### src/rtl/inta_pkg.sv
// Shared types and constants for the INTA sequencer.
package inta_pkg;

    typedef enum logic [1:0] {
        IDLE  = 2'd0,
        PULSE = 2'd1,
        GAP   = 2'd2,
        DONE  = 2'd3
    } inta_state_t;

    localparam logic [7:0] CALL_OPCODE = 8'hCD;
    localparam int         PULSES_8086 = 2;
    localparam int         PULSES_8080 = 3;

endpackage

### src/rtl/inta_pulse_timer.sv
// Loadable down-counter; terminal_count marks the final cycle of a timed phase.
module inta_pulse_timer #(
    parameter int WIDTH = 3
) (
    input  logic             clock,
    input  logic             reset_n,
    input  logic             load,
    input  logic [WIDTH-1:0] load_value,
    output logic             terminal_count
);

    logic [WIDTH-1:0] count_q;
    logic [WIDTH-1:0] count_d;

    // Saturates at zero so an idle timer never wraps.
    always_comb begin
        count_d = count_q;
        if (load) begin
            count_d = load_value;
        end else if (count_q != '0) begin
            count_d = count_q - WIDTH'(1);
        end
    end

    always_ff @(posedge clock or negedge reset_n) begin
        if (!reset_n) begin
            count_q <= '0;
        end else begin
            count_q <= count_d;
        end
    end

    assign terminal_count = (count_q == WIDTH'(1));

endmodule

### src/rtl/inta_sequencer.sv
// Interrupt-acknowledge initiator: drives timed INTA pulse trains and captures the PIC response.
// Optional opcode check on the 8080 first byte is enabled by defining INTA_OPCODE_CHECK_EN.
module inta_sequencer
    import inta_pkg::*;
#(
    parameter int PULSE_WIDTH = 4,
    parameter int GAP_WIDTH   = 2
) (
    input  logic        clock,
    input  logic        reset_n,
    input  logic        enable,
    input  logic        mode_8086,
    input  logic        interrupt,
    input  logic [7:0]  data_bus_in,
    output logic        interrupt_acknowledge_n,
    output logic        busy,
    output logic        vector_valid,
    output logic [7:0]  vector,
    output logic [15:0] call_address,
    output logic        protocol_error
);

    localparam int MAX_WIDTH = (PULSE_WIDTH > GAP_WIDTH) ? PULSE_WIDTH : GAP_WIDTH;
    localparam int CNT_W     = $clog2(MAX_WIDTH + 1);
    localparam logic [CNT_W-1:0] PW_LOAD = CNT_W'(PULSE_WIDTH);
    localparam logic [CNT_W-1:0] GW_LOAD = CNT_W'(GAP_WIDTH);

    inta_state_t state_q, state_d;
    logic        mode_q, mode_d;
    logic [1:0]  index_q, index_d;
    logic [7:0]  byte1_q, byte1_d;
    logic [7:0]  vector_q, vector_d;
    logic [15:0] call_q, call_d;
    logic        inta_n_q, inta_n_d;

    logic             timer_load;
    logic [CNT_W-1:0] timer_value;
    logic             timer_tc;
    logic             last_pulse;
    logic [7:0]       byte1_now;

`ifdef INTA_OPCODE_CHECK_EN
    logic [7:0] byte0_q, byte0_d;
    logic       perr_q, perr_d;
`endif

    inta_pulse_timer #(
        .WIDTH (CNT_W)
    ) u_timer (
        .clock          (clock),
        .reset_n        (reset_n),
        .load           (timer_load),
        .load_value     (timer_value),
        .terminal_count (timer_tc)
    );

    assign last_pulse = mode_q ? (index_q == 2'(PULSES_8086 - 1))
                               : (index_q == 2'(PULSES_8080 - 1));
    // Byte1 is still on the bus when it is the final sample of an 8086 train.
    assign byte1_now  = (index_q == 2'd1) ? data_bus_in : byte1_q;

    always_comb begin
        state_d     = state_q;
        mode_d      = mode_q;
        index_d     = index_q;
        byte1_d     = byte1_q;
        vector_d    = vector_q;
        call_d      = call_q;
        timer_load  = 1'b0;
        timer_value = PW_LOAD;
`ifdef INTA_OPCODE_CHECK_EN
        byte0_d     = byte0_q;
        perr_d      = perr_q;
`endif
        case (state_q)
            IDLE: begin
                if (interrupt && enable) begin
                    state_d    = PULSE;
                    mode_d     = mode_8086;
                    index_d    = 2'd0;
                    timer_load = 1'b1;
`ifdef INTA_OPCODE_CHECK_EN
                    perr_d     = 1'b0;
`endif
                end
            end
            PULSE: begin
                if (timer_tc) begin
                    if (index_q == 2'd1) begin
                        byte1_d = data_bus_in;
                    end
`ifdef INTA_OPCODE_CHECK_EN
                    if (index_q == 2'd0) begin
                        byte0_d = data_bus_in;
                    end
`endif
                    if (last_pulse) begin
                        state_d  = DONE;
                        vector_d = byte1_now;
                        call_d   = mode_q ? 16'h0000 : {data_bus_in, byte1_now};
`ifdef INTA_OPCODE_CHECK_EN
                        if (!mode_q && (byte0_q != CALL_OPCODE)) begin
                            perr_d = 1'b1;
                        end
`endif
                    end else begin
                        state_d     = GAP;
                        timer_load  = 1'b1;
                        timer_value = GW_LOAD;
                    end
                end
            end
            GAP: begin
                if (timer_tc) begin
                    state_d    = PULSE;
                    index_d    = index_q + 2'd1;
                    timer_load = 1'b1;
                end
            end
            DONE: begin
                state_d = IDLE;
            end
            default: begin
                state_d = IDLE;
            end
        endcase
        // Registered INTA: low exactly while the state register holds PULSE.
        inta_n_d = (state_d != PULSE);
    end

    always_ff @(posedge clock or negedge reset_n) begin
        if (!reset_n) begin
            state_q  <= IDLE;
            mode_q   <= 1'b0;
            index_q  <= 2'd0;
            byte1_q  <= 8'h00;
            vector_q <= 8'h00;
            call_q   <= 16'h0000;
            inta_n_q <= 1'b1;
        end else begin
            state_q  <= state_d;
            mode_q   <= mode_d;
            index_q  <= index_d;
            byte1_q  <= byte1_d;
            vector_q <= vector_d;
            call_q   <= call_d;
            inta_n_q <= inta_n_d;
        end
    end

`ifdef INTA_OPCODE_CHECK_EN
    always_ff @(posedge clock or negedge reset_n) begin
        if (!reset_n) begin
            byte0_q <= 8'h00;
            perr_q  <= 1'b0;
        end else begin
            byte0_q <= byte0_d;
            perr_q  <= perr_d;
        end
    end
    assign protocol_error = perr_q;
`else
    assign protocol_error = 1'b0;
`endif

    assign interrupt_acknowledge_n = inta_n_q;
    assign busy                    = (state_q != IDLE);
    assign vector_valid            = (state_q == DONE);
    assign vector                  = vector_q;
    assign call_address            = call_q;

endmodule

### config.mk
export PLATFORM = asap7
export DESIGN_NAME = inta_sequencer
export DESIGN_NICKNAME = d
export VERILOG_FILES = /design/src/rtl/inta_pkg.sv /design/src/rtl/inta_pulse_timer.sv /design/src/rtl/inta_sequencer.sv
export SDC_FILE = /design/constraint.sdc
export NUM_CORES = 1
export LEC_CHECK = 0
export BUFFER_PORTS_ARGS = -buffer_cell BUFx2_ASAP7_75t_R
export CAP_MARGIN = 0
export CORE_ASPECT_RATIO = 1.2
export CORE_MARGIN = 1.5
export CORE_UTILIZATION = 50
export CORNER = BC
export CTS_CLUSTER_DIAMETER = 10
export DETAILED_ROUTE_END_ITERATION = 6
export PLACE_DENSITY = 0.77
export SLEW_MARGIN = 0
export SYNTH_ARGS = -nofsm -noshare
export SYNTH_HDL_FRONTEND = slang
export SYNTH_SLANG_ARGS = --single-unit
### constraint.sdc
# times in ps, capacitances in fF
create_clock -name clock -period 195 [get_ports clock]
set_input_delay 39 -clock clock [delete_from_list [all_inputs] [get_ports clock]]
set_output_delay 39 -clock clock [all_outputs]
set_load 1 [all_outputs]
# After elaboration in Yosys (flattened, before gate mapping)
# Index checks and enable logic that the tools add are counted.
# classes
reduce_logical	10
add_sub_neg	2
mux	21
eq_ne	9
# ops
cell	count
$mux W16	1
$mux W3	5
$mux W2	5
$mux W8	1
$pmux W2 S4	1
$eq A2 B2 Y1 const B	3
$mux W1	6
$reduce_and A3 Y1	2
$reduce_bool A2 Y1	3
$eq A2 B1 Y1 const B	2
$ne A2 B2 Y1 const B	2
$pmux W2 S2	1
$reduce_and A2 Y1	2
$eq A3 B1 Y1 const B	1
$pmux W1 S3	1
$reduce_bool A3 Y1	1
$sub A3 B1 Y3 const B	1
$add A2 B1 Y2 const B	1
$logic_not A2 Y1	1
$ne A2 B1 Y1 const B	1
$logic_and A1 B1 Y1	1
# totals
elab_cells	50
input_bits	13
reg_bits	41
out_inout_bits	28

# Depth between registers and ports, before layout
# Gate-level depths: netlist of the first run.
# logic_depth
ltp_word	6
mapped_depth	7
ltp_nobuf	5

# By module
# A second synthesis of the first run with hierarchy kept.
# hier_totals
hier_cells	202
area_unflattened_um2	29.437
# by_module_without_submodules
mod	seq_area_each_um2	n_inst	area_each_um2	cells_each
inta_sequencer	14.405	1	27.221	186
inta_pulse_timer	1.137	1	2.216	16

# Least setup slack after synthesis of the first run
# No wires, ideal clock.
# synth_timing
kind	flip-flop to flip-flop
startpoint	register state_q[1]
endpoint	register vector_q[6], in the netlist vector[6]
synth_period_minus_slack_ps	188.3
setup_slack_ps	6.7
path_buffers	1
path_stages_with_launch	7
setup_time_ps	14.7
arrival_ps	173.7
required_time_ps	180.3
path_cell_list	DFFASRHQNx1 > INVx1 > OR4x2 > AO21x2 > BUFx3 > NAND2x1 > OA21x2
# synth_between
elab_chain_cells	2
# synth_lines
item	line_no	text
from (decl)	inta_sequencer.sv:28	inta_state_t state_q, state_d;
from (signal assigned)	inta_sequencer.sv:141	state_q <= state_d;
$eq A2 B1 Y1	inta_sequencer.sv:75	case (state_q)
$reduce_and A3 Y1 (no line)	n/a	
to (signal assigned)	inta_sequencer.sv:145	vector_q <= vector_d;
to (decl)	inta_sequencer.sv:32	logic [7:0] vector_q, vector_d;
# Every way passes these cells.
# A chain may end at the register's enable or synchronous reset.

# Worst setup path after layout of the first run
# layout_timing
startpoint	register u_timer.count_q[1]
endpoint	register vector_q[5], in the netlist vector[5]
# layout_between
elab_chain_cells	2
# layout_lines
item	line_no	text
from (decl)	inta_pulse_timer.sv:12	logic [WIDTH-1:0] count_q;
from (signal assigned)	inta_pulse_timer.sv:29	count_q <= count_d;
$eq A3 B1 Y1	inta_pulse_timer.sv:33	assign terminal_count = (count_q == WIDTH'(1));
$reduce_and A3 Y1 (no line)	n/a	
# Every way passes these cells.

==> results.sh, run 1 <==
export IMPL_fin_area_um2=36.25
export IMPL_grt_max_degree=30
export IMPL_clockRootBuffer="BUFx2"
export IMPL_postCtsSetupBuffers=0
export IMPL_die_h_um=11.37
export IMPL_syn_area_per_cell_um2=0.1451
export IMPL_routed_top_layer="M5"
export IMPL_gp_congestion=0.5210
export IMPL_detail_route_iter0_violations=23
export IMPL_utilization=0.6474
export IMPL_cp_arrival_ps=215
export IMPL_clock_fmax_mhz=5270
export IMPL_grt_pass1_wl_um=861
export IMPL_clkLatencyLatePin_ps=39
export IMPL_die_area_um2=113.3
export IMPL_crit_fanout=18
export IMPL_drive_above_1_share=0.2986
export IMPL_ir_drop_mv=7.437
export IMPL_grt_ovfl_total=0
export IMPL_die_w_um=9.971
export IMPL_finalCriticalPeriod_ps=189.8
export IMPL_p_int_uw=843.8
export IMPL_switching_share=0.3627
export IMPL_netlist_area_um2=29.16
export IMPL_fin_crit_sh=0.9731
export IMPL_cts_sinks=41
export IMPL_slew_headroom=0.8017
export IMPL_hpwlAfterDp_um=410.5
export IMPL_finalNetCount=302
export IMPL_rows=30
export IMPL_powerDensity_mw_per_mm2=36530
export IMPL_portBuffers=39
export IMPL_status="completed"
export IMPL_synth_area_leaders="DFFASRHQNx1 (53%), AO21x1 (8.7%), NOR2x1 (6.3%)"
export IMPL_initial_core_util=0.5208
export IMPL_cts_buffers=5
export IMPL_syn_instance_count=201
export IMPL_area_delta_synth_final_pct=24.30
export IMPL_pwr_share_seq=0.408
export IMPL_diodes=0
export IMPL_cts_hold_buf=0
export IMPL_drt_m2_wl_um=181
export IMPL_yosys_warnings=1
export IMPL_vias=1996
export IMPL_p_sw_uw=480.1
export IMPL_crit_type="reg2reg"
export IMPL_finClkSkew_ps=4.153
export IMPL_tns_ps=0
export IMPL_placedCellCount=341
export IMPL_postPlaceCellArea_um2=35.58
export IMPL_ys_seq_area_frac=0.5330
export IMPL_vias_per_cell=5.736
export IMPL_dr_wl_m3_um=271
export IMPL_grt_usage=0.05929
export IMPL_ant_nets=0
export IMPL_avgRoutedWirePerCell_um=1.517
export IMPL_power_leakage_nw=17.02
export IMPL_setup_viol=0
export IMPL_finalHoldViolCount=0
export IMPL_synth_seq_cells=41
export IMPL_crit_required_ps=221
export IMPL_worst_pin_slew_ps=63.47
export IMPL_coreArea_um2=55.99
export IMPL_drv_cap=0
export IMPL_hold_class="in2reg"
export IMPL_combPwrFrac=0.467
export IMPL_synth_cell_types=26
export IMPL_fillers=322
export IMPL_cts_tree="built"
export IMPL_drt_pass1_iter_count=2
export IMPL_clk_pin_slew_ps=26
export IMPL_fin_cells=348
export IMPL_wirelength_um=528
export IMPL_worstSetupStartpointType="flop"
export IMPL_synth_top_area_cell="DFFASRHQNx1"
export IMPL_rsz0062_at_grt="no"
export IMPL_slew_viol_final=0
export IMPL_p_clk_frac=0.124
export IMPL_netlist_area_leader_share=0.5330
export IMPL_h_tree_depth=2
export IMPL_wl_m4_um=56
export IMPL_endpoint_kind="flop"
export IMPL_drc=0
export IMPL_io_pins=41
export IMPL_cts_resized=0
export IMPL_first_global_vias=1875
export IMPL_clk_path_buf_depth=2
==> power by group through the flow <==
stage | clock, mW | combinational (mW) | sequential (mW)
after floorplan | 0 | 0.466 | 0.536
after global placement | 0 | 0.615 | 0.549
after detailed placement | 0 | 0.623 | 0.549
after CTS | 0.167 | 0.625 | 0.541
after global routing | 0.175 | 0.654 | 0.549
final | 0.165 | 0.619 | 0.541
==> registers in the layout, summed over array words and instances (netlist names) <==
name,cells
byte1_q,8
call_address,16
index_q,2
interrupt_acknowledge_n,1
mode_q,1
state_q,2
u_timer.count_q,3
vector,8
==> metal layers <==
metal  up-vias  track usage
M6           0            0
M5           0      0.01810
M3         139       0.1237
M7           -            0
M4          25      0.02432
M2        1060       0.1225
M1         772            -
==> cells in the mapped netlist <==
| master | count |
|---|---|
| OA21x2 | 17 |
| AO221x1 | 1 |
| AND5x1 | 1 |
| AND4x1 | 1 |
| NOR2x1 | 21 |
| INVx3 | 1 |
| TIELOx1 | 1 |
| OR2x2 | 6 |
| AND2x2 | 1 |
| INVx1 | 31 |
| TIEHIx1 | 1 |
| AND3x1 | 2 |
| NOR3x2 | 1 |
| NAND2x1 | 13 |
| AO21x2 | 1 |
| DFFASRHQNx1 | 41 |
| BUFx2 | 3 |
| BUFx6f | 2 |
| OAI22x1 | 1 |
| AO21x1 | 29 |
| OR3x1 | 9 |
| OR4x2 | 1 |
| AO32x1 | 1 |
| OAI21x1 | 9 |
| AND2x4 | 1 |
| BUFx3 | 5 |
==> critical path, cell delays in order, from the launching register on <==
cell and delay (ps):
DFFASRHQNx1 53, NAND2x1 12, OR4x2 40, AO21x2 23
BUFx6f 19, NAND2x1 10, OA21x2 17
==> cell families (layout without fill, tap and decap cells) <==
logic type             Yosys count  in the layout  synth area share
flip-flops                      41             41            0.5330
AO/OA/AOI/OAI                   59             59            0.2000
other                            2             42          0.003000
buffers and inverters           42             89           0.08150
AND/OR/NAND/NOR                 57             57            0.1825
==> layout by cell type (no fill, tap or decap) <==
| master | instances |
|---|---|
| BUFx3 | 10 |
| TIEHIx1 | 41 |
| OAI21x1 | 9 |
| NAND2x1 | 13 |
| INVx1 | 31 |
| AND2x2 | 1 |
| AND5x1 | 1 |
| DFFASRHQNx1 | 41 |
| INVx3 | 1 |
| OR4x2 | 1 |
| BUFx12 | 1 |
| BUFx6f | 1 |
| AND2x4 | 1 |
| AND3x1 | 2 |
| TIELOx1 | 1 |
| AO221x1 | 1 |
| OAI22x1 | 1 |
| AO21x2 | 1 |
| NOR3x2 | 1 |
| BUFx2 | 45 |
| AO32x1 | 1 |
| OR3x1 | 9 |
| AO21x1 | 29 |
| NOR2x1 | 21 |
| OR2x2 | 6 |
| AND4x1 | 1 |
| OA21x2 | 17 |
==> through the flow <==
stage	hold WS [ps]	setup WS (ps)	power, mW
2_1_floorplan	13.21	6.689	1.003
3_3_place_gp	37.87	13.23	1.164
3_5_place_dp	38.21	10.82	1.172
4_1_cts	0.7547	6.754	1.333
5_1_grt	7.530	2.591	1.378
6_report	9.826	5.239	1.324
==> layout make-up <==
| type | instances | area, um2 | share of cell area |
|---|---|---|---|
| tap | 60 | 1.750 | 0.04827 |
| sequential | 41 | 15.54 | 0.4288 |
| clock buffer | 6 | 0.5978 | 0.01649 |
| inverter | 32 | 1.429 | 0.03942 |
| timing repair buffer | 51 | 3.937 | 0.1086 |
| multi-input combinational | 116 | 11.15 | 0.3077 |
| tie | 42 | 1.837 | 0.05068 |
==> path summary, 6_finish.rpt <==
path,startpoint,cells past startpoint,to,slack (ps)
min in group asynchronous,reset_n,2,vector[6],13
max in group asynchronous,reset_n,3,call_address[13],125
min,mode_8086,2,mode_q,10
max reg2reg,u_timer.count_q[1],6,vector[5],5
min reg2reg,call_address[7],1,call_address[7],38
max,u_timer.count_q[1],6,vector[5],5
Power figures use the tool's default switching activity.
==> run 2, diff against run 1 <==
--- a/config.mk
+++ b/config.mk
@@ -9,12 +9,14 @@
 export CAP_MARGIN = 0
 export CORE_ASPECT_RATIO = 1.2
 export CORE_MARGIN = 1.5
-export CORE_UTILIZATION = 50
+export CORE_UTILIZATION = 51
 export CORNER = BC
 export CTS_CLUSTER_DIAMETER = 10
 export DETAILED_ROUTE_END_ITERATION = 6
-export PLACE_DENSITY = 0.77
+export PLACE_DENSITY = 0.87
 export SLEW_MARGIN = 0
 export SYNTH_ARGS = -nofsm -noshare
 export SYNTH_HDL_FRONTEND = slang
+export SYNTH_HIERARCHICAL = 1
+export SYNTH_MINIMUM_KEEP_SIZE = 0
 export SYNTH_SLANG_ARGS = --single-unit
==> run 2 against run 1 <==
Setup slack worse by 4.7 ps. Via count rose by 3.6%. Clock power up 6%.
==> results.sh, run 2 <==
export IMPL_coreArea_um2=55.99
export IMPL_crit_type="reg2reg"
export IMPL_crit_fanout=10
export IMPL_setup_viol=0
export IMPL_drc=0
export IMPL_io_pins=41
export IMPL_synth_area_leaders="DFFASRHQNx1 (53%), NAND2x1 (6.8%), INVx1 (4.8%)"
export IMPL_crit_chain="INVx1 > AND3x4 > INVx2 > OR3x1 > AOI21x1 > BUFx6f > OA211x2 > AO21x1"
export IMPL_hpwlAfterDp_um=419.4
export IMPL_initial_core_util=0.5258
export IMPL_drive_above_1_share=0.3721
export IMPL_portBuffers=39
export IMPL_syn_instance_count=202
export IMPL_area_delta_synth_final_pct=28.33
export IMPL_die_area_um2=112.5
export IMPL_cts_sinks=41
export IMPL_worst_path_buf_inv=3
export IMPL_h_tree_depth=2
export IMPL_clkLatencyLatePin_ps=40
export IMPL_die_h_um=11.32
export IMPL_first_global_vias=1960
export IMPL_synth_common_cells="DFFASRHQNx1 (41), INVx1 (32), NAND2x1 (23)"
export IMPL_vias_per_cell=5.729
export IMPL_drt_pass1_iter_count=4
export IMPL_largest_reg_flops=16
export IMPL_netlist_area_leader_share=0.5280
export IMPL_synth_flop_cell="DFFASRHQNx1"
export IMPL_drt_m2_wl_um=183
export IMPL_dr_wl_m3_um=294
export IMPL_cp_arrival_ps=220
export IMPL_worstSetupStartpointType="flop"
export IMPL_wl_m4_um=55
export IMPL_clockRootBuffer="BUFx2"
export IMPL_finalNetCount=314
export IMPL_synth_cell_types=27
export IMPL_grt_max_degree=29
export IMPL_ant_nets=0
export IMPL_synth_top_area_cell="DFFASRHQNx1"
export IMPL_finalHoldViolCount=0
export IMPL_synth_most_common_cell="DFFASRHQNx1"
export IMPL_mostFrequentLayoutCells="BUFx2 (44), DFFASRHQNx1 (41), TIEHIx1 (41)"
export IMPL_syn_area_per_cell_um2=0.1457
export IMPL_clk_path_buf_depth=2
export IMPL_synth_seq_cells=41
export IMPL_cpMaxStageDelayCell="DFFASRHQNx1"
export IMPL_fin_crit_sh=0.9971
export IMPL_avgRoutedWirePerCell_um=1.548
export IMPL_status="completed"
export IMPL_powerDensity_mw_per_mm2=30640
export IMPL_final_common_cell="BUFx2"
export IMPL_clock_fmax_mhz=5143
export IMPL_diodes=0
export IMPL_netlist_area_um2=29.44
export IMPL_slew_viol_final=0
export IMPL_wirelength_um=559
export IMPL_gp_congestion=0.5133
export IMPL_detail_route_iter0_violations=53
export IMPL_yosys_warnings=33
export IMPL_rsz0062_at_grt="yes"
export IMPL_grt_pass1_wl_um=897
export IMPL_cts_hold_buf=0
export IMPL_vias=2068
export IMPL_whs_ps=8.049
export IMPL_rows=30
export IMPL_crit_required_ps=220
export IMPL_cts_buffers=5
export IMPL_clk_pin_slew_ps=28
export IMPL_finClkSkew_ps=4.436
export IMPL_cts_tree="built"
export IMPL_hold_class="in2async"
export IMPL_finalCriticalPeriod_ps=194.4
export IMPL_power_leakage_nw=20.17
export IMPL_ys_seq_area_frac=0.5280
export IMPL_grt_ovfl_total=0
export IMPL_die_w_um=9.935
export IMPL_path_delay_family="compound AO/OA/AOI/OAI gates"
export IMPL_drv_cap=0
export IMPL_worst_pin_slew_ps=94.45
export IMPL_utilization=0.6747
export IMPL_max_stage_delay_ps=46
export IMPL_grt_usage=0.06165
export IMPL_slew_headroom=0.7048
export IMPL_synthArstFlopShare=1.000
export IMPL_endpoint_kind="flop"
export IMPL_ir_drop_mv=6.155
## run 2: cell types whose count changed after synthesis, moves of 8 or more
cell     delta
AO21x1     -21
NOR2x1     -18
AND3x1     +10
AO21x2     +10
NAND2x1    +10
OA211x2    +10
OA21x2      -9
AOI21x1     +8
## run 2: logic make-up (layout without fill, tap and decap cells)
family | Yosys count | in the layout | share of synthesized area
xor gates and xnor gates | 1 | 1 | 0.005448
and+or+nand+nor | 56 | 57 | 0.1694
buffers and inverters | 45 | 103 | 0.08717
other | 3 | 43 | 0.004458
DFF | 41 | 41 | 0.5280
AOI/OAI and AO/OA | 56 | 56 | 0.2055
## run 2: final cells by class
type,count,area [um2]
clock buffer,6,0.5978
clock inverter,1,0.07290
fill,302,18.21
inverter,35,1.589
multi-input combinational,114,11.46
sequential,41,15.54
tap,60,1.750
tie,43,1.881
timing repair buffer,61,4.884
## run 2: stage by stage
| step | setup TNS (ps) | cells | area, um2 | worst slack (ps) | power (mW) |
|---|---|---|---|---|---|
| 2_1_floorplan | 0 | 242 | 31.32 | 0.5053 | 0.8326 |
| 6_report | 0 | 361 | 37.78 | 0.5692 | 1.158 |
| 3_3_place_gp | 0 | 347 | 36.44 | 5.598 | 0.9647 |
| 3_5_place_dp | 0 | 347 | 36.44 | 2.452 | 0.9725 |
| 5_1_grt | -9.932 | 361 | 37.78 | -2.970 | 1.200 |
| 4_1_cts | 0 | 355 | 37.19 | 0.7688 | 1.148 |
## run 2: path summary, 6_finish.rpt
check                      slack [ps]                from         endpoint  depth (start not counted)
setup / recovery                  0.6  u_timer/count_q[0]        vector[1]                          8
hold / removal                      8             reset_n       byte1_q[0]                          1
setup reg to reg                  0.6  u_timer/count_q[0]        vector[1]                          8
hold reg to reg                    39     call_address[6]  call_address[6]                          1
max in group asynchronous         127             reset_n  call_address[8]                          2
min in group clock                  9           mode_8086           mode_q                          2
## run 2: per-layer routing
| layer | vias up | global-route usage | part of all wire |
|---|---|---|---|
| M1 | 806 | - | - |
| M2 | 1094 | 0.1203 | 0.33 |
| M3 | 138 | 0.1328 | 0.53 |
| M4 | 28 | 0.02518 | 0.098 |
| M5 | 2 | 0.02164 | 0.045 |
| M6 | 0 | 0 | 0 |
| M7 | - | 0 | 0 |
## run 2: power breakdown
group | switching (mW) | internal, mW | total (mW)
sequential | 0.0741 | 0.383 | 0.458
clock | 0.103 | 0.0723 | 0.175
combinational | 0.252 | 0.273 | 0.525
total | 0.429 | 0.729 | 1.16
## run 2: timing repair
action	in CTS	in global routing
pin swaps	1	2
setup endpoints to repair	4	16
cloned	0	1
gates resized for setup	0	1
setup buffers	1	5
